## config.mk

```make
export PLATFORM = ihp-sg13g2
export DESIGN_NAME = alu_seq
export DESIGN_NICKNAME = d
export VERILOG_FILES = /design/src/rtl/alu_seq.sv
export SDC_FILE = /design/constraint.sdc
export NUM_CORES = 1
export LEC_CHECK = 0
export ABC_CLOCK_PERIOD_IN_PS = 5100
export BUFFER_PORTS_ARGS = -buffer_cell sg13g2_buf_2
export CORE_MARGIN = 20
export CORE_UTILIZATION = 45
export DETAILED_ROUTE_END_ITERATION = 10
export PLACE_DENSITY = 0.64
export REMOVE_ABC_BUFFERS = 1
export SETUP_SLACK_MARGIN = 0.3
export SLEW_MARGIN = 20
export SYNTH_ARGS = -nofsm -noshare
export SYNTH_HDL_FRONTEND = slang
export SYNTH_SLANG_ARGS = --single-unit
```

## constraint.sdc

```tcl
create_clock -name clk -period 5.1 [get_ports clk]
set_clock_uncertainty 0.2 [all_clocks]
set_input_delay 0.51 -clock clk [delete_from_list [all_inputs] [get_ports clk]]
set_output_delay 0.51 -clock clk [all_outputs]
set_load 0.01 [all_outputs]
```

## src/rtl/alu_seq.sv

```systemverilog
// Multi-cycle W-bit ALU: single-cycle logic/arith ops, iterative one-bit-per-cycle shifts.
// Results and flags update only on entry to DONE and hold until the next completion.
module alu_seq #(
  parameter int W = 8
) (
  input  logic         clk,
  input  logic         reset_n,
  input  logic         start_i,
  input  logic [2:0]   cmd_i,
  input  logic [W-1:0] a_i,
  input  logic [W-1:0] b_i,
  input  logic         sc_i,
  output logic         busy_o,
  output logic         done_o,
  output logic [W-1:0] rslt_o,
  output logic         sc_o,
  output logic         zero_o,
  output logic         pari_o,
  output logic         neq_o
);
  localparam int SA_W = $clog2(W);
  localparam logic [SA_W-1:0] CNT_ONE = {{(SA_W-1){1'b0}}, 1'b1};

  localparam logic [2:0] OP_NAND = 3'b000;
  localparam logic [2:0] OP_ROR  = 3'b001;
  localparam logic [2:0] OP_ADD  = 3'b010;
  localparam logic [2:0] OP_PASS = 3'b011;
  localparam logic [2:0] OP_SUB  = 3'b100;
  localparam logic [2:0] OP_ROL  = 3'b101;
  localparam logic [2:0] OP_XOR  = 3'b110;
  localparam logic [2:0] OP_LSR  = 3'b111;

  typedef enum logic [1:0] {IDLE, SHIFT, DONE} state_t;

  state_t          state_q;
  logic [SA_W-1:0] cnt_q;
  logic [2:0]      op_q;
  logic [W-1:0]    r_q;
  logic            c_q;
  logic            neq_cap_q;
  logic [W-1:0]    rslt_q;
  logic            sc_q, zero_q, pari_q, neq_q, done_q, busy_q;

  logic [SA_W-1:0] k;
  logic            is_shift;
  logic [W:0]      sum, diff;
  logic [W-1:0]    op_rslt_d;
  logic            op_c_d;
  logic [W-1:0]    step_r_d;
  logic            step_out_d;

  assign k        = b_i[SA_W-1:0];
  assign is_shift = (cmd_i == OP_ROR) || (cmd_i == OP_ROL) || (cmd_i == OP_LSR);
  assign sum      = {1'b0, a_i} + {1'b0, b_i} + {{W{1'b0}}, sc_i};
  assign diff     = {1'b0, a_i} - {1'b0, b_i};

  // Single-cycle result; shift ops land here only when k == 0.
  always_comb begin
    op_rslt_d = a_i;
    op_c_d    = 1'b0;
    case (cmd_i)
      OP_NAND: op_rslt_d = ~(a_i & b_i);
      OP_ADD:  begin op_rslt_d = sum[W-1:0];  op_c_d = sum[W];  end
      OP_SUB:  begin op_rslt_d = diff[W-1:0]; op_c_d = diff[W]; end
      OP_XOR:  op_rslt_d = a_i ^ b_i;
      OP_LSR:  op_c_d = sc_i;
      default: op_rslt_d = a_i;
    endcase
  end

  always_comb begin
    step_r_d   = {r_q[0], r_q[W-1:1]};
    step_out_d = r_q[0];
    case (op_q)
      OP_ROL:  begin step_r_d = {r_q[W-2:0], r_q[W-1]}; step_out_d = r_q[W-1]; end
      OP_LSR:  step_r_d = {c_q, r_q[W-1:1]};
      default: step_r_d = {r_q[0], r_q[W-1:1]};
    endcase
  end

  always_ff @(posedge clk) begin
    if (!reset_n) begin
      state_q   <= IDLE;
      cnt_q     <= '0;
      op_q      <= '0;
      r_q       <= '0;
      c_q       <= 1'b0;
      neq_cap_q <= 1'b0;
      rslt_q    <= '0;
      sc_q      <= 1'b0;
      zero_q    <= 1'b0;
      pari_q    <= 1'b0;
      neq_q     <= 1'b0;
      done_q    <= 1'b0;
      busy_q    <= 1'b0;
    end else begin
      done_q <= 1'b0;
      case (state_q)
        IDLE, DONE: begin
          if (start_i) begin
            op_q      <= cmd_i;
            neq_cap_q <= (a_i != b_i);
            if (is_shift && (k != '0)) begin
              state_q <= SHIFT;
              busy_q  <= 1'b1;
              cnt_q   <= k;
              r_q     <= a_i;
              c_q     <= (cmd_i == OP_LSR) ? sc_i : 1'b0;
            end else begin
              state_q <= DONE;
              done_q  <= 1'b1;
              rslt_q  <= op_rslt_d;
              sc_q    <= op_c_d;
              zero_q  <= (op_rslt_d == '0);
              pari_q  <= ^op_rslt_d;
              neq_q   <= (a_i != b_i);
            end
          end else begin
            state_q <= IDLE;
          end
        end
        SHIFT: begin
          r_q   <= step_r_d;
          c_q   <= step_out_d;
          cnt_q <= cnt_q - CNT_ONE;
          if (cnt_q == CNT_ONE) begin
            state_q <= DONE;
            busy_q  <= 1'b0;
            done_q  <= 1'b1;
            rslt_q  <= step_r_d;
            sc_q    <= step_out_d;
            zero_q  <= (step_r_d == '0);
            pari_q  <= ^step_r_d;
            neq_q   <= neq_cap_q;
          end
        end
        default: begin
          state_q <= IDLE;
          busy_q  <= 1'b0;
        end
      endcase
    end
  end

  assign busy_o = busy_q;
  assign done_o = done_q;
  assign rslt_o = rslt_q;
  assign sc_o   = sc_q;
  assign zero_o = zero_q;
  assign pari_o = pari_q;
  assign neq_o  = neq_q;
endmodule

```

## ihp-sg13g2_excerpts/config.mk

```make
# Excerpt of ihp-sg13g2/config.mk
# The design's config.mk overrides what is set with ?=.
export DONT_USE_CELLS += \
sg13g2_lgcp_1 \
sg13g2_sighold \
sg13g2_slgcp_1 \
sg13g2_dfrbp_2
export CORE_MARGIN ?= 17.5
export PLACE_DENSITY ?= 0.65
export MIN_ROUTING_LAYER    ?= Metal2
export MAX_ROUTING_LAYER    ?= Metal5
```

## ihp-sg13g2_excerpts/tech.lef

```lef
# Excerpt of ihp-sg13g2/lef/sg13g2_tech.lef
LAYER Metal1
  TYPE ROUTING ;
  DIRECTION HORIZONTAL ;
  PITCH 0.42 ;
  WIDTH 0.16 ;
END Metal1
LAYER Metal2
  TYPE ROUTING ;
  DIRECTION VERTICAL ;
  PITCH 0.48 ;
  WIDTH 0.20 ;
END Metal2
LAYER Metal3
  TYPE ROUTING ;
  DIRECTION HORIZONTAL ;
  PITCH 0.42 ;
  WIDTH 0.20 ;
END Metal3
LAYER Metal4
  TYPE ROUTING ;
  DIRECTION VERTICAL ;
  PITCH 0.48 ;
  WIDTH 0.20 ;
END Metal4
LAYER Metal5
  TYPE ROUTING ;
  DIRECTION HORIZONTAL ;
  PITCH 0.42 ;
  WIDTH 0.20 ;
END Metal5
# Excerpt of ihp-sg13g2/lef/sg13g2_stdcell.lef
SITE CoreSite
  CLASS CORE ;
  SIZE 0.48 BY 3.78 ;
END CoreSite
```

## ihp-sg13g2_excerpts/setRC.tcl

```tcl
# Excerpt of ihp-sg13g2/setRC.tcl
# kohm/um and pF/um, for estimates until the routed wires are extracted.
set_layer_rc -layer Metal2 -resistance 2.53519E-03 -capacitance 1.69121E-04
set_layer_rc -layer Metal3 -resistance 1.54329E-03 -capacitance 1.82832E-04
set_layer_rc -layer Metal4 -resistance 6.31424E-04 -capacitance 1.66454E-04
set_layer_rc -layer Metal5 -resistance 6.84051E-04 -capacitance 8.57431E-05
set_wire_rc -signal -resistance 2.07259E-03 -capacitance 1.73072E-04
set_wire_rc -clock -resistance 2.48603E-03 -capacitance 1.44812E-04
```

## ihp-sg13g2_excerpts/cells.lib

```liberty
/* Excerpt of the cell library that the flow read, with its values unchanged. It holds, for a
   selection of cell families, the type with the most instances after synthesis of run 1. It also
   covers part of the worst setup path after synthesis of run 1. Delay tables are given for some
   arcs of that path. Where several tables fit an arc's edges, the slowest sets its delay; tables
   that set no delay on this path are left out. Everything else is left out. */
/* ihp-sg13g2/lib/sg13g2_stdcell_typ_1p20V_25C.lib */
library (sg13g2_stdcell_typ_1p20V_25C) {
  delay_model : table_lookup;
  capacitive_load_unit (1,pf);
  leakage_power_unit : "1pW";
  time_unit : "1ns";
  voltage_unit : "1V";
  nom_temperature : 25;
  nom_voltage : 1.2;
  operating_conditions (sg13g2_stdcell_typ_1p20V_25C) {
    process : 1;
    temperature : 25;
    voltage : 1.2;
  }
  lu_table_template (TIMING_DELAY_7x7ds1) {
    variable_1 : input_net_transition;
    variable_2 : total_output_net_capacitance;
  }
  cell (sg13g2_a21oi_1) {
    area : 9.072;
    cell_leakage_power : 114.477;
    pin (Y) {
      direction : "output";
      function : "!((A1*A2)+B1)";
      max_capacitance : 0.3;
    }
    pin (A1) {
      direction : "input";
      capacitance : 0.00301392;
      rise_capacitance : 0.00298592;
      fall_capacitance : 0.00304192;
    }
    pin (A2) {
      direction : "input";
      capacitance : 0.00304949;
      rise_capacitance : 0.00309582;
      fall_capacitance : 0.00300316;
    }
    pin (B1) {
      direction : "input";
      capacitance : 0.00287829;
      rise_capacitance : 0.0029488;
      fall_capacitance : 0.00280779;
    }
  }
  cell (sg13g2_a22oi_1) {
    area : 10.8486;
    pin (Y) {
      direction : "output";
      function : "!((A1*A2)+(B1*B2))";
      max_capacitance : 0.3;
      timing () {
        related_pin : "A2";
        timing_sense : negative_unate;
        timing_type : combinational;
        when : "(A1 * B1)";
        cell_fall (TIMING_DELAY_7x7ds1) {
          index_1 ("0.0186, 0.0966, 0.174, 0.3294, 0.6408, 1.263, 2.5074");
          index_2 ("0.001, 0.0234, 0.039, 0.0648, 0.108, 0.18, 0.3");
          values ( \
            "0.0483823, 0.143352, 0.207556, 0.313234, 0.489833, 0.783476, 1.27286", \
            "0.0785711, 0.180684, 0.24529, 0.35105, 0.527692, 0.821877, 1.31111", \
            "0.0991092, 0.213344, 0.280313, 0.387183, 0.563914, 0.857796, 1.34772", \
            "0.128457, 0.267354, 0.341973, 0.455268, 0.635353, 0.929886, 1.41931", \
            "0.169431, 0.35269, 0.443231, 0.572798, 0.768603, 1.07312, 1.56514", \
            "0.22376, 0.479604, 0.596449, 0.759849, 0.99071, 1.33081, 1.84813", \
            "0.296955, 0.653392, 0.818748, 1.03711, 1.3335, 1.7479, 2.33821" \
          );
        }
      }
    }
    pin (A1) {
      direction : "input";
      capacitance : 0.00310361;
      rise_capacitance : 0.00308057;
      fall_capacitance : 0.00312665;
    }
    pin (A2) {
      direction : "input";
      capacitance : 0.00309569;
      rise_capacitance : 0.00314706;
      fall_capacitance : 0.00304433;
    }
    pin (B1) {
      direction : "input";
      capacitance : 0.00303787;
      rise_capacitance : 0.00317505;
      fall_capacitance : 0.0029007;
    }
    pin (B2) {
      direction : "input";
      capacitance : 0.00301539;
      rise_capacitance : 0.00307879;
      fall_capacitance : 0.002952;
    }
  }
  cell (sg13g2_buf_8) {
    area : 23.5872;
    pin (X) {
      direction : "output";
      function : "A";
      max_capacitance : 2.4;
      timing () {
        related_pin : "A";
        timing_sense : positive_unate;
        timing_type : combinational;
        cell_rise (TIMING_DELAY_7x7ds1) {
          index_1 ("0.0186, 0.0966, 0.174, 0.3294, 0.6408, 1.263, 2.5074");
          index_2 ("0.001, 0.1872, 0.312, 0.5184, 0.864, 1.44, 2.4");
          values ( \
            "0.0558704, 0.128711, 0.172578, 0.244419, 0.365035, 0.565099, 0.898737", \
            "0.0936785, 0.167695, 0.211413, 0.283443, 0.403843, 0.604508, 0.938082", \
            "0.118276, 0.194256, 0.23788, 0.309986, 0.430223, 0.630608, 0.964049", \
            "0.153844, 0.234287, 0.277558, 0.348997, 0.468887, 0.668695, 1.00243", \
            "0.202884, 0.292883, 0.335451, 0.406911, 0.526009, 0.725633, 1.05896", \
            "0.269509, 0.377137, 0.419155, 0.489546, 0.608051, 0.806617, 1.13888", \
            "0.359444, 0.487487, 0.536873, 0.606497, 0.725066, 0.923544, 1.25452" \
          );
        }
      }
    }
    pin (A) {
      direction : "input";
      capacitance : 0.00856578;
      rise_capacitance : 0.00870885;
      fall_capacitance : 0.00842272;
    }
  }
  cell (sg13g2_dfrbpq_1) {
    area : 48.9888;
    cell_leakage_power : 510.516;
    pin (Q) {
      direction : "output";
      function : "IQ";
      max_capacitance : 0.3;
    }
    pin (CLK) {
      direction : "input";
      capacitance : 0.00276968;
      rise_capacitance : 0.00296935;
      fall_capacitance : 0.00253673;
    }
    pin (D) {
      direction : "input";
      capacitance : 0.00141962;
      rise_capacitance : 0.00140953;
      fall_capacitance : 0.00142972;
    }
    pin (RESET_B) {
      direction : "input";
      capacitance : 0.00508666;
      rise_capacitance : 0.00509659;
      fall_capacitance : 0.00507838;
    }
    ff (IQ,IQN) {
      clear : "RESET_B'";
      clocked_on : "CLK";
      next_state : "D";
    }
  }
  cell (sg13g2_nand2_1) {
    area : 7.2576;
    cell_leakage_power : 81.2456;
    pin (Y) {
      direction : "output";
      function : "!(A*B)";
      max_capacitance : 0.3;
    }
    pin (A) {
      direction : "input";
      capacitance : 0.00288593;
      rise_capacitance : 0.00292764;
      fall_capacitance : 0.00284422;
    }
    pin (B) {
      direction : "input";
      capacitance : 0.00297812;
      rise_capacitance : 0.00309603;
      fall_capacitance : 0.0028602;
    }
  }
  cell (sg13g2_nor2_1) {
    area : 7.2576;
    cell_leakage_power : 82.9235;
    pin (Y) {
      direction : "output";
      function : "!(A+B)";
      max_capacitance : 0.3;
    }
    pin (A) {
      direction : "input";
      capacitance : 0.00304068;
      rise_capacitance : 0.00301218;
      fall_capacitance : 0.00306918;
    }
    pin (B) {
      direction : "input";
      capacitance : 0.00291906;
      rise_capacitance : 0.00299277;
      fall_capacitance : 0.00284534;
    }
  }
  cell (sg13g2_o21ai_1) {
    area : 9.072;
    cell_leakage_power : 126.64;
    pin (Y) {
      direction : "output";
      function : "!((A1+A2)*B1)";
      max_capacitance : 0.3;
    }
    pin (A1) {
      direction : "input";
      capacitance : 0.00337155;
      rise_capacitance : 0.00346418;
      fall_capacitance : 0.00327892;
    }
    pin (A2) {
      direction : "input";
      capacitance : 0.0033406;
      rise_capacitance : 0.00352754;
      fall_capacitance : 0.00315366;
    }
    pin (B1) {
      direction : "input";
      capacitance : 0.00320963;
      rise_capacitance : 0.00329962;
      fall_capacitance : 0.00311964;
    }
  }
}
```

* Word-level counts from Yosys, hierarchy flattened
Cells that the tools add are included.
** Cells by class
- $add $sub $neg :: 4
- Equal/unequal tests :: 16
- Mux-type cells :: 46
- Bitwise logic cells :: 3
- Reductions and logical operators :: 16
** Operators by type and width (number)
- case mux 8 bit (2 select lines) :: 3
- 2-to-1 mux 8 bit :: 5
- case mux 8 bit (4 select lines) :: 1
- 2-to-1 mux 1 bit :: 22
- == test 3 bit (second input constant) :: 6
- zero test 8 bit :: 2
- parity 8 bit :: 2
- case mux 1 bit (2 select lines) :: 7
- adder 8 x 8 -> 9 bit :: 1
- adder 9 x 1 -> 9 bit :: 1
- subtractor 8 x 8 -> 9 bit :: 1
- bitwise AND 8 bit :: 1
- inequality test 2 bit (second input constant) :: 4
- inequality test 8 bit :: 1
- inverter 8 bit :: 1
- bitwise XOR 8 bit :: 1
- == test 3 x 1 -> 1 bit (second input constant) :: 2
- 2-to-1 mux 2 bit :: 3
- 2-to-1 mux 3 bit :: 2
- case mux 3 bit (2 select lines) :: 1
- AND reduction 3 bit :: 2
- case mux 2 bit (2 select lines) :: 1
- AND reduction 4 bit :: 1
- == test 3 x 2 -> 1 bit (second input constant) :: 1
- other kinds (12) :: 13
** Word-level totals
- Flip-flop bits (word level) :: 32
- Input port bits :: 23

* Longest topological paths before layout
Gate-level depths: netlist of run 1.
- Depth after elaboration :: 7
- Gate-level depth with buffers :: 14

* Least setup slack after synthesis of run 1
OpenSTA, ideal clock, no wires.
- Path kind :: in2reg
- From :: input a_i[0]
- To :: register pari_q, in the netlist pari_o
- Arrival :: 1944 ps
- Required time :: 4781 ps
- Path slack :: 2836 ps
- Stages on the path :: 14
- Cells stage by stage :: buf_16 > nand2b_2 > buf_8 > a21oi_2 > nor4_2 > nor3_2 > a221oi_1 > nor4_1 > a221oi_1 > a22oi_1 > buf_4 > nor4_1 > o21ai_1 > nand3_1
** On the way
- Word-level cells in the longest chain between the ends :: 7
** RTL lines
- from (decl) :: RTL line 10 : input logic [W-1:0] a_i,
- adder 8 x 8 -> 9 bit or bitwise AND 8 bit (tied branches) :: RTL line 54, 62
- adder 9 x 1 -> 9 bit or inverter 8 bit (tied branches) :: RTL line 54, 62
- case mux 8 bit (4 select lines) * :: RTL line 61 : case (cmd_i)
- parity 8 bit * :: RTL line 115 : pari_q <= ^op_rslt_d;
- 2-to-1 mux 1 bit * :: RTL line 103 : if (is_shift && (k != '0)) begin
- 2-to-1 mux 1 bit * :: RTL line 100 : if (start_i) begin
- case mux 1 bit (2 select lines) * :: RTL line 98 : case (state_q)
- to (signal assigned) :: RTL line 115
- to (signal assigned) :: RTL line 133 : pari_q <= ^step_r_d;
- to (decl) :: RTL line 42 : logic sc_q, zero_q, pari_q, neq_q, done_q, busy_q;
Mark *: on every way between the ends. The rest lies on a longest branch, timed or not. The select of a mux whose other input is x is not followed.
A chain may end at the register's enable or synchronous reset.

* Final worst setup path of run 1
Same ends and word-level chain as after synthesis.

* Cells and area after synthesis of run 1, for the excerpt's cell types
** Cells by type
- nor2_1 :: number 56, area of all instances 406.4 um2
- o21ai_1 :: number 50, area of all instances 453.6 um2
- nand2_1 :: number 46, area of all instances 333.8 um2
- a21oi_1 :: number 36, area of all instances 326.6 um2
- dfrbpq_1 :: number 32, area of all instances 1567.6 um2
- buf_8 :: number 18, area of all instances 424.6 um2
- a22oi_1 :: number 15, area of all instances 162.7 um2
- types not in the excerpt (33) :: number 197, area of all instances 2322.4 um2
- all cells :: number 450, area of all instances 5997.8 um2

* Slew, load and delay along the worst setup path after synthesis of run 1
OpenSTA, ideal clock, no wires.
** Launch
- Path kind :: in2reg
- Input arrival :: 0.5100 ns
** Arcs
- buf_16 :: pins A->X, edge in and out rise->rise, slew at the input 0.0000 ns, load capacitance 0.0262 pF, cell delay 0.0520 ns, arrival at the output 0.5620 ns
- nand2b_2 :: pins A_N->Y, edge in and out rise->rise, slew at the input 0.0197 ns, load capacitance 0.0087 pF, cell delay 0.0800 ns, arrival at the output 0.6419 ns
- buf_8 :: pins A->X, edge in and out rise->rise, slew at the input 0.0357 ns, load capacitance 0.0277 pF, cell delay 0.0747 ns, arrival at the output 0.7166 ns
- a21oi_2 :: pins A2->Y, edge in and out rise->fall, slew at the input 0.0280 ns, load capacitance 0.0117 pF, cell delay 0.0672 ns, arrival at the output 0.7837 ns
- nor4_2 :: pins B->Y, edge in and out fall->rise, slew at the input 0.0539 ns, load capacitance 0.0141 pF, cell delay 0.1969 ns, arrival at the output 0.9807 ns
- nor3_2 :: pins A->Y, edge in and out rise->fall, slew at the input 0.1799 ns, load capacitance 0.0136 pF, cell delay 0.1004 ns, arrival at the output 1.0811 ns
- a221oi_1 :: pins C1->Y, edge in and out fall->rise, slew at the input 0.0664 ns, load capacitance 0.0115 pF, cell delay 0.1575 ns, arrival at the output 1.2386 ns
- nor4_1 :: pins B->Y, edge in and out rise->fall, slew at the input 0.2109 ns, load capacitance 0.0030 pF, cell delay 0.0968 ns, arrival at the output 1.3354 ns
- a221oi_1 :: pins A2->Y, edge in and out fall->rise, slew at the input 0.0626 ns, load capacitance 0.0032 pF, cell delay 0.1549 ns, arrival at the output 1.4903 ns
- a22oi_1 :: pins A2->Y, edge in and out rise->fall, slew at the input 0.1096 ns, load capacitance 0.0036 pF, cell delay 0.0938 ns, arrival at the output 1.5842 ns
- buf_4 :: pins A->X, edge in and out fall->fall, slew at the input 0.0674 ns, load capacitance 0.0166 pF, cell delay 0.0968 ns, arrival at the output 1.6809 ns
- nor4_1 :: pins C->Y, edge in and out fall->rise, slew at the input 0.0293 ns, load capacitance 0.0035 pF, cell delay 0.1303 ns, arrival at the output 1.8112 ns
- o21ai_1 :: pins A1->Y, edge in and out rise->fall, slew at the input 0.1264 ns, load capacitance 0.0029 pF, cell delay 0.0886 ns, arrival at the output 1.8999 ns
- nand3_1 :: pins C->Y, edge in and out fall->rise, slew at the input 0.0488 ns, load capacitance 0.0014 pF, cell delay 0.0444 ns, arrival at the output 1.9443 ns
** End of the path
- Arrival :: 1.9443 ns
- Required time :: 4.7805 ns
- Path slack :: 2.8362 ns

==> impl_metrics.json, run 1 <==
{
  "status": "finished, final reports clean",
  "ys_seq_area_share_pct": 26.1,
  "worstSkewPairLatency_ns": 0.22,
  "cts_buffers": 9,
  "dr.pass1.iters": 4,
  "cpPeakStageDelay_ns": 0.23,
  "place.gp.congestion": 0.493,
  "cts_tree": "done",
  "postCtsSetupBuffers": 0,
  "vias": 3263,
  "fin_ws_ns": 2.65,
  "first_iter_violations": 216,
  "clk_pin_slew_worst_paths_ns": 0.04,
  "grt_pass1_wl_mm": 20.0,
  "start_util_pct": 47.5,
  "synth_top_area_share_pct": 26.1,
  "cts_buffer_depth": 2,
  "die_x_um": 155,
  "synthTopCellsByArea": "dfrbpq_1, o21ai_1, buf_8, nor2_1, nand2_1",
  "wl_mm": 12.5,
  "antenna_found_initial": 0,
  "dieArea_um2": 24200,
  "hold_path.class": "register to register",
  "ant_nets": 0,
  "nFillCells": 813,
  "netlist_instances": 450,
  "portBuffers": 36,
  "crit_fanout": 8,
  "ys_ff_latch": 32,
  "netlist_area_um2": 6000,
  "timing.final.crit_period_ns": 2.45,
  "synth-main-ff-cell": "dfrbpq_1",
  "first_global_vias": 3219,
  "relSlewSlack_pct": 83.1,
  "routedWlPerCell_um": 24.6,
  "yosysWarnings": 1,
  "yosysMostFrequentCell": "nor2_1",
  "required_ns": 5.00,
  "placementRows": 29,
  "ir_worst_vdd_v": 0.00104,
  "htreeDepth": 3,
  "area_delta_synth_final_pct": 1.09,
  "cts_root_buf": "buf_4",
  "core-area_um2": 12600,
  "die_h_um": 155,
  "worstSetupPathType": "input pin to register",
  "endpoint_kind": "register",
  "final_layout_size_suffix_gt1_share_pct": 11.6,
  "ios": 37,
  "power_density_nw_per_um2": 108,
  "hold_buffers": 0,
  "drv_fanout": 0,
  "nWellTaps": 0,
  "rsz0062_at_grt": "no",
  "fin_setup_tns_ns": 0,
  "syn_area_per_cell_um2": 13.3,
  "p_leak_nw": 424,
  "cts_resized": 0,
  "post-route-util_pct": 48.0,
  "hpwl_mm": 10.2,
  "fin_nets": 535,
  "pre_cts_slack_ns": 2.46,
  "drc": 0,
  "gr-usage-all-layers_pct": 7.16,
  "path_cells": "buf_2, buf_1, nand2b_2, a21oi_2, nor4_2, nor3_2, a221oi_1, nor4_1, a221oi_1, a22oi_1, nor4_1, o21ai_1, nand3_1",
  "start_kind": "input pin",
  "grt_max_degree": 9,
  "worst_path_max_delay_cell": "nor4_2",
  "vias_per_cell": 6.40,
  "worst_pin_slew_ns": 0.424,
  "fmax_mhz": 408,
  "drv_cap": 0,
  "slew_violations": 0,
  "synth_cell_types": 40,
  "gr-total-overflow": 0,
  "setup_violations": 0,
  "synth_common_cells": "nor2_1, o21ai_1, nand2_1",
  "cts_sinks": 32,
  "n_antenna_cell": 0,
  "synth_top_area_cell": "dfrbpq_1",
  "final_hold_viol_count": 0,
  "cp.arrival_ns": 2.36,
  "finalCritPeriodShare_pct": 48.1
}
-- final timing paths --
path                                 start       to  slack (ns)  cells past startpoint
worst max-delay path                a_i[0]   pari_o        2.65                     13
worst min-delay path               op_q[0]  op_q[0]         0.1                      2
worst max register to register  state_q[0]   r_q[2]        3.28                      7
worst min register to register     op_q[0]  op_q[0]         0.1                      2
-- sequential cells by signal (all words and copies together), names as in the netlist --
signal,cells
pari_o,1
state_q,2
busy_o,1
c_q,1
zero_o,1
rslt_o,8
op_q,3
sc_o,1
r_q,8
cnt_q,3
done_o,1
neq_cap_q,1
neq_o,1
-- routing by layer --
layer	global-route usage [%]	routed length [um]	vias to the layer above
Metal4	0.0383	559	0
Metal1	-	-	1671
Metal3	11.7	5760	113
Metal5	0	0	-
Metal2	17.6	6210	1479
-- final cells by class --
class | instances | area (um2) | area share, %
clock buffer | 9 | 131 | 2.15
inverter | 21 | 123 | 2.03
tie | 32 | 232 | 3.83
timing repair buffer | 59 | 494 | 8.14
sequential | 32 | 1570 | 25.9
multi-input combinational | 357 | 3520 | 58.0
-- critical path: cells and delay by family --
family | cells | cell delay, ns
buffers and inverters | 2 | 0.20
AOI/OAI and AO/OA | 5 | 0.78
and+or+nand+nor | 6 | 0.87
-- report_power, final --
part	total [mW]	switching, mW	internal, mW
logic	0.164	0.0995	0.0642
registers	0.372	0.00765	0.364
clock network	0.121	0.0561	0.0643
-- cells in the final DEF, fill, tap and decap left out, types with 4 or more instances in the layout --
master    count
nand2_1      46
buf_4         9
a22oi_1      15
dfrbpq_1     32
a221oi_1     21
nor2b_1       8
tiehi        32
buf_1        23
inv_1        18
nor4_1        8
or2_1         5
xnor2_1      14
nand2b_1     14
o21ai_1      50
a21oi_1      36
nand3_1       9
and2_1       17
xor2_1        4
nor3_1       15
mux2_1       10
nor2_1       56
or3_1         5
buf_2        36
-- metrics by stage --
step | cells | power (mW) | hold slack (ns) | cell area [um2]
6_report | 510 | 0.656 | 0.0982 | 6060
5_1_grt | 510 | 0.690 | 0.111 | 6060
4_1_cts | 510 | 0.660 | 0.102 | 6060
3_5_place_dp | 501 | 0.538 | 0.0917 | 5930
3_3_place_gp | 501 | 0.535 | 0.0906 | 5930
2_1_floorplan | 442 | 0.480 | 0.0777 | 5440
-- cell families (layout without fill, tap and decap cells) --
logic type	Yosys count	count (layout)	share of synthesized area (%)
DFF	32	32	26.1
buffers and inverters	60	89	15.1
other	1	32	0.121
xor gates and xnor gates	18	18	4.36
AOI/OAI and AO/OA	127	127	21.9
and+or+nand+nor	202	202	29.3
muxes	10	10	3.03
No activity file was read; power rests on OpenSTA's default activity.
==> run 2: changes to the inputs <==
--- a/config.mk
+++ b/config.mk
@@ -5,12 +5,12 @@
 export SDC_FILE = /design/constraint.sdc
 export NUM_CORES = 1
 export LEC_CHECK = 0
-export ABC_CLOCK_PERIOD_IN_PS = 5100
+export ABC_CLOCK_PERIOD_IN_PS = 2200
 export BUFFER_PORTS_ARGS = -buffer_cell sg13g2_buf_2
 export CORE_MARGIN = 20
 export CORE_UTILIZATION = 45
 export DETAILED_ROUTE_END_ITERATION = 10
-export PLACE_DENSITY = 0.64
+export PLACE_DENSITY = 0.67
 export REMOVE_ABC_BUFFERS = 1
 export SETUP_SLACK_MARGIN = 0.3
 export SLEW_MARGIN = 20
==> constraint.sdc (replaced) <==
create_clock -name clk -period 2.2 [get_ports clk]
set_clock_uncertainty 0.2 [all_clocks]
set_input_delay 0.22 -clock clk [delete_from_list [all_inputs] [get_ports clk]]
set_output_delay 0.22 -clock clk [all_outputs]
set_load 0.01 [all_outputs]
==> run 2 against run 1 <==
  * Cell count grew 5.7%
  * Clock-buffer cell count stayed put
  * Clock power grew 140%
  * Core utilization is 2.2 points higher
  * Largest power group unchanged
==> impl_metrics.json, run 2 (synthesis gave the netlist of run 1 again) <==
{
  "worstSetupPathType": "input pin to register",
  "final_area_um2": 6340,
  "drc": 0,
  "p_leak_nw": 412,
  "crit_path_end": "pari_o",
  "ios": 37,
  "n_antenna_cell": 0,
  "clk_pin_slew_worst_paths_ns": 0.04,
  "hold_path.class": "input pin to register",
  "status": "finished, final reports clean",
  "cts_sinks": 32,
  "fin_setup_tns_ns": 0,
  "dr.pass1.iters": 4,
  "hpwl_mm": 10.2,
  "layout_common_cells": "nor2_1, o21ai_1, nand2_1, buf_1, buf_2",
  "core-area_um2": 12600,
  "rr_startpoint": "op_q[2]",
  "dieArea_um2": 24200,
  "portBuffers": 36,
  "placementRows": 29,
  "final_layout_size_suffix_gt1_share_pct": 12.8,
  "cts_tree": "done",
  "place.gp.congestion": 0.491,
  "rsz0062_at_grt": "no",
  "slew_violations": 0,
  "cts_buffer_depth": 2,
  "fin_ws_ns": 0.362,
  "first_iter_violations": 325,
  "required_ns": 2.09,
  "antenna_found_initial": 0,
  "htreeDepth": 3,
  "fin_nets": 564,
  "first_global_vias": 3248,
  "endpoint_kind": "register",
  "placed_cell_area_um2": 6060,
  "final_common_cell": "nor2_1",
  "crit_fanout": 5,
  "r2r_slack_ns": 0.40,
  "timing.final.crit_period_ns": 1.84,
  "finalCritPeriodShare_pct": 83.6,
  "die_x_um": 155,
  "reg2reg_to": "pari_o",
  "worstSkewPairLatency_ns": 0.22,
  "vias_per_cell": 6.40,
  "drv_cap": 0,
  "fmax_mhz": 544,
  "relSlewSlack_pct": 83.8,
  "reg2reg_depth": 9,
  "gr-usage-all-layers_pct": 7.19,
  "crit_start": "sc_i",
  "cp.arrival_ns": 1.73,
  "gr-total-overflow": 0,
  "wl_mm": 12.7,
  "vias": 3447,
  "cts_buffers": 9,
  "grt_pass1_wl_mm": 20.0,
  "drv_fanout": 0,
  "setup_violations": 0,
  "final_hold_viol_count": 0,
  "area_delta_synth_final_pct": 5.66,
  "grt_max_degree": 9,
  "cts_root_buf": "buf_4",
  "die_h_um": 155,
  "power_density_nw_per_um2": 245,
  "routedWlPerCell_um": 23.5,
  "ant_nets": 0,
  "start_kind": "input pin",
  "start_util_pct": 47.5,
  "nWellTaps": 0,
  "pre_cts_slack_ns": 0.0387,
  "ir_worst_vdd_v": 0.00381,
  "worst_pin_slew_ns": 0.406
}
-- run 2: cell count changes in the layout (fill, tap and decap cells not counted), sizes merged --
cell         delta
dlygate4sd3     +2
buf            +27
-- run 2: worst min-delay path by stage --
stage	slack, ns	depth (start not counted)	start	end
after floorplan	0.08	2	op_q[0]	op_q[0]
after global placement	0.09	2	neq_o	neq_o
after detailed placement	0.09	2	op_q[0]	op_q[0]
after CTS	0.06	3	b_i[0]	cnt_q[0]
after global routing	0.06	3	b_i[0]	cnt_q[0]
final	0.08	3	b_i[0]	cnt_q[0]
-- run 2: final cells by class --
type / count / area, um2
flip-flops and latches: 32 / 1570
fillers: 790 / 6290
multi-input cells: 357 / 3540
inverters: 21 / 125
repair buffers: 88 / 746
clock buffers: 9 / 131
tie cells: 32 / 232
-- run 2: report_power, final --
group / internal, mW / switching [mW] / total, mW
sequential: 0.844 / 0.0174 / 0.862
combinational: 0.165 / 0.237 / 0.401
clock: 0.149 / 0.137 / 0.287
total: 1.16 / 0.392 / 1.55
-- run 2: per-layer routing --
| layer | track usage [%] | routed length (um) |
|---|---|---|
| Metal2 | 18.1 | 6090 |
| Metal5 | 0 | 54 |
| Metal4 | 0 | 719 |
| Metal3 | 11.5 | 5790 |
-- run 2: timing repair --
action / 4_1_cts / 5_1_grt
setup endpoints to repair: 1 / 3
hold buffers: 2 / 0
setup buffers: 2 / 8
endpoints found under the hold margin: 4 / 0
gates resized for setup: 0 / 9
pin swaps: 0 / 9
-- run 2: critical path, cell delays in order --
cell	delay, ns
buf_2	0.08
o21ai_1	0.19
a21o_2	0.18
nor3_2	0.05
or2_1	0.13
a221oi_1	0.18
nor2_2	0.09
xnor2_1	0.10
a22oi_1	0.18
nand3b_1	0.13
a21o_1	0.11
nand3_1	0.07
-- run 2: through the flow --
step / instances / total power, mW / hold slack [ns] / utilization (%)
global placement: 518 / 1.25 / 0.0942 / 48.0
floorplan: 442 / 1.11 / 0.0777 / -
detailed placement: 518 / 1.26 / 0.0937 / 48.0
global route: 539 / 1.63 / 0.0586 / 50.2
finish: 539 / 1.55 / 0.0806 / 50.2
CTS: 531 / 1.55 / 0.0643 / 49.4
==> run 3: changes to the inputs <==
--- a/config.mk
+++ b/config.mk
@@ -5,12 +5,12 @@
 export SDC_FILE = /design/constraint.sdc
 export NUM_CORES = 1
 export LEC_CHECK = 0
-export ABC_CLOCK_PERIOD_IN_PS = 2200
+export ABC_CLOCK_PERIOD_IN_PS = 1700
 export BUFFER_PORTS_ARGS = -buffer_cell sg13g2_buf_2
 export CORE_MARGIN = 20
 export CORE_UTILIZATION = 45
 export DETAILED_ROUTE_END_ITERATION = 10
-export PLACE_DENSITY = 0.67
+export PLACE_DENSITY = 0.64
 export REMOVE_ABC_BUFFERS = 1
 export SETUP_SLACK_MARGIN = 0.3
 export SLEW_MARGIN = 20
==> constraint.sdc (replaced) <==
create_clock -name clk -period 1.7 [get_ports clk]
set_clock_uncertainty 0.2 [all_clocks]
set_input_delay 0.17 -clock clk [delete_from_list [all_inputs] [get_ports clk]]
set_output_delay 0.17 -clock clk [all_outputs]
set_load 0.01 [all_outputs]
==> run 3 against run 2 <==
  * The run now ends with negative setup slack unresolved
  * Clock-buffer cell count did not move
  * Die area unchanged
  * Core utilization increased by 12 points
  * Setup slack worse by 0.44 ns
  * Non-clock buffer count rose by 110
  * Sequential cell count is the same
  * Cell count grew 20%
  * Wire length up 11%
  * Total power is 41% higher
  * Register-to-register slack worse by 0.30 ns
  * Sequential power rose by 30%
  * Sequential share of layout area fell by 4.7 points
  * Critical endpoint unchanged
  * Largest cell class unchanged
==> impl_metrics.json, run 3 (synthesis gave the netlist of run 1 again) <==
{
  "htreeDepth": 3,
  "placementRows": 29,
  "endpoint_kind": "register",
  "cp.arrival_ns": 1.67,
  "cts_root_buf": "buf_4",
  "nFillCells": 720,
  "area_delta_synth_final_pct": 30.2,
  "p_comb_share_pct": 31.9,
  "status": "finished with violations",
  "gr-total-overflow": 0,
  "grt_pass1_wl_mm": 22.2,
  "seq_power_share_pct": 51.2,
  "required_ns": 1.60,
  "final_common_cell": "buf_1",
  "first_iter_violations": 268,
  "switching_share_pct": 25.5,
  "worst_pin_slew_ns": 0.238,
  "portBuffers": 36,
  "hpwl_mm": 11.2,
  "cts_buffers": 9,
  "nWellTaps": 0,
  "vias_per_cell": 5.85,
  "first_global_vias": 3659,
  "setup_violations": 3,
  "power_density_nw_per_um2": 279,
  "cts_buffer_depth": 2,
  "final_layout_size_suffix_gt1_share_pct": 21.3,
  "fmax_mhz": 564,
  "place.gp.congestion": 0.498,
  "die_x_um": 155,
  "n_antenna_cell": 0,
  "critPathBufInv": 2,
  "antenna_found_initial": 0,
  "ios": 37,
  "timing.final.crit_period_ns": 1.77,
  "cpPeakStageDelay_ns": 0.23,
  "dieArea_um2": 24200,
  "hold_path.class": "input pin to register",
  "multi_input_area_um2": 3670,
  "p_leak_nw": 345,
  "ir_worst_vdd_v": 0.00332,
  "worst_path_max_delay_cell": "nor4_2",
  "finalCritPeriodShare_pct": 104,
  "clk_pin_slew_worst_paths_ns": 0.04,
  "crit_fanout": 5,
  "start_util_pct": 47.5,
  "grt_max_degree": 9,
  "fin_nets": 674,
  "worstSkewPairLatency_ns": 0.22,
  "p_int_mw": 1.62,
  "ant_nets": 0,
  "cts_tree": "done",
  "gr-usage-all-layers_pct": 7.94,
  "core-area_um2": 12600,
  "fin_setup_tns_ns": -0.191,
  "seq_area_um2": 1570,
  "relSlewSlack_pct": 90.5,
  "slew_violations": 0,
  "vias": 3797,
  "cts_sinks": 32,
  "cp_top_family": "simple AND/OR/NAND/NOR gates",
  "clkPwrFrac_pct": 16.8,
  "wl_mm": 14.1,
  "p_sw_uw": 556,
  "routedWlPerCell_um": 21.7,
  "die_h_um": 155,
  "drv_fanout": 0,
  "dr.pass1.iters": 5,
  "final_hold_viol_count": 0,
  "fin_ws_ns": -0.0745,
  "drv_cap": 0,
  "path_cells": "buf_16, nand2b_2, a21oi_2, nor4_2, nor3_2, a221oi_1, buf_1, nor3_1, or3_1, a22oi_1, nand3b_1, a21o_1, nand3_1",
  "start_kind": "input pin",
  "drc": 0,
  "violations": "negative setup slack",
  "worstSetupPathType": "input pin to register",
  "rsz0062_at_grt": "yes",
  "layout_common_cells": "buf_1, buf_2, o21ai_1, nand2_1, nor2_1",
  "post-route-util_pct": 61.9
}
==> run 3: cell type report <==
type                            instances  share of cell area [%]
Clock buffer                            9                    1.67
Inverter                               21                    1.60
Multi-Input combinational cell        357                    47.0
Sequential cell                        32                    20.1
Tie cell                               32                    2.97
Timing Repair Buffer                  198                    26.7
==> run 3: layer usage <==
metal   routed length (um)  GRT usage, %  vias up
Metal2                7170          20.0     1701
Metal4                 683             0        0
Metal3                6220          12.6      141
Metal1                   -             -     1955
Metal5                   0             0        -
==> run 3: what timing repair did <==
action                                 in CTS  in global routing
pin swaps                                  22                 36
resized for setup                          47                 36
setup endpoints to repair                  25                 22
hold buffers                                2                  0
setup buffers                              10                 17
endpoints found under the hold margin       4                  0
==> run 3: worst paths after layout <==
| check | to | start | slack (ns) | cells past startpoint |
|---|---|---|---|---|
| hold reg to reg | op_q[2] | op_q[2] | 0.10 | 2 |
| hold / removal | r_q[7] | a_i[7] | 0.06 | 3 |
| setup reg to reg | pari_o | op_q[2] | 0.10 | 10 |
| setup / recovery | pari_o | a_i[0] | -0.07 | 13 |
==> run 3: power groups by stage <==
stage	clock (mW)	combinational, mW	sequential, mW
global placement	0	0.557	1.12
global route	0.408	0.759	1.12
CTS	0.374	0.631	1.12
detailed placement	0	0.569	1.13
floorplan	0	0.314	1.13
finish	0.367	0.696	1.12
==> run 3: through the flow <==
step	area, um2	power, mW	cells	hold slack (ns)	worst slack (ns)
after global routing	7810	2.29	649	0.0509	-0.148
after global placement	6830	1.68	611	0.0883	-0.265
final	7810	2.18	649	0.0606	-0.0745
after floorplan	5440	1.44	442	0.0565	-0.191
after detailed placement	6830	1.69	611	0.0969	-0.351
after CTS	7440	2.12	632	0.0411	-0.0175
==> run 3: tightest hold or removal path, stage by stage <==
cell      delay [ns]
buf_2           0.10
a221oi_1        0.13
nor2_1          0.04
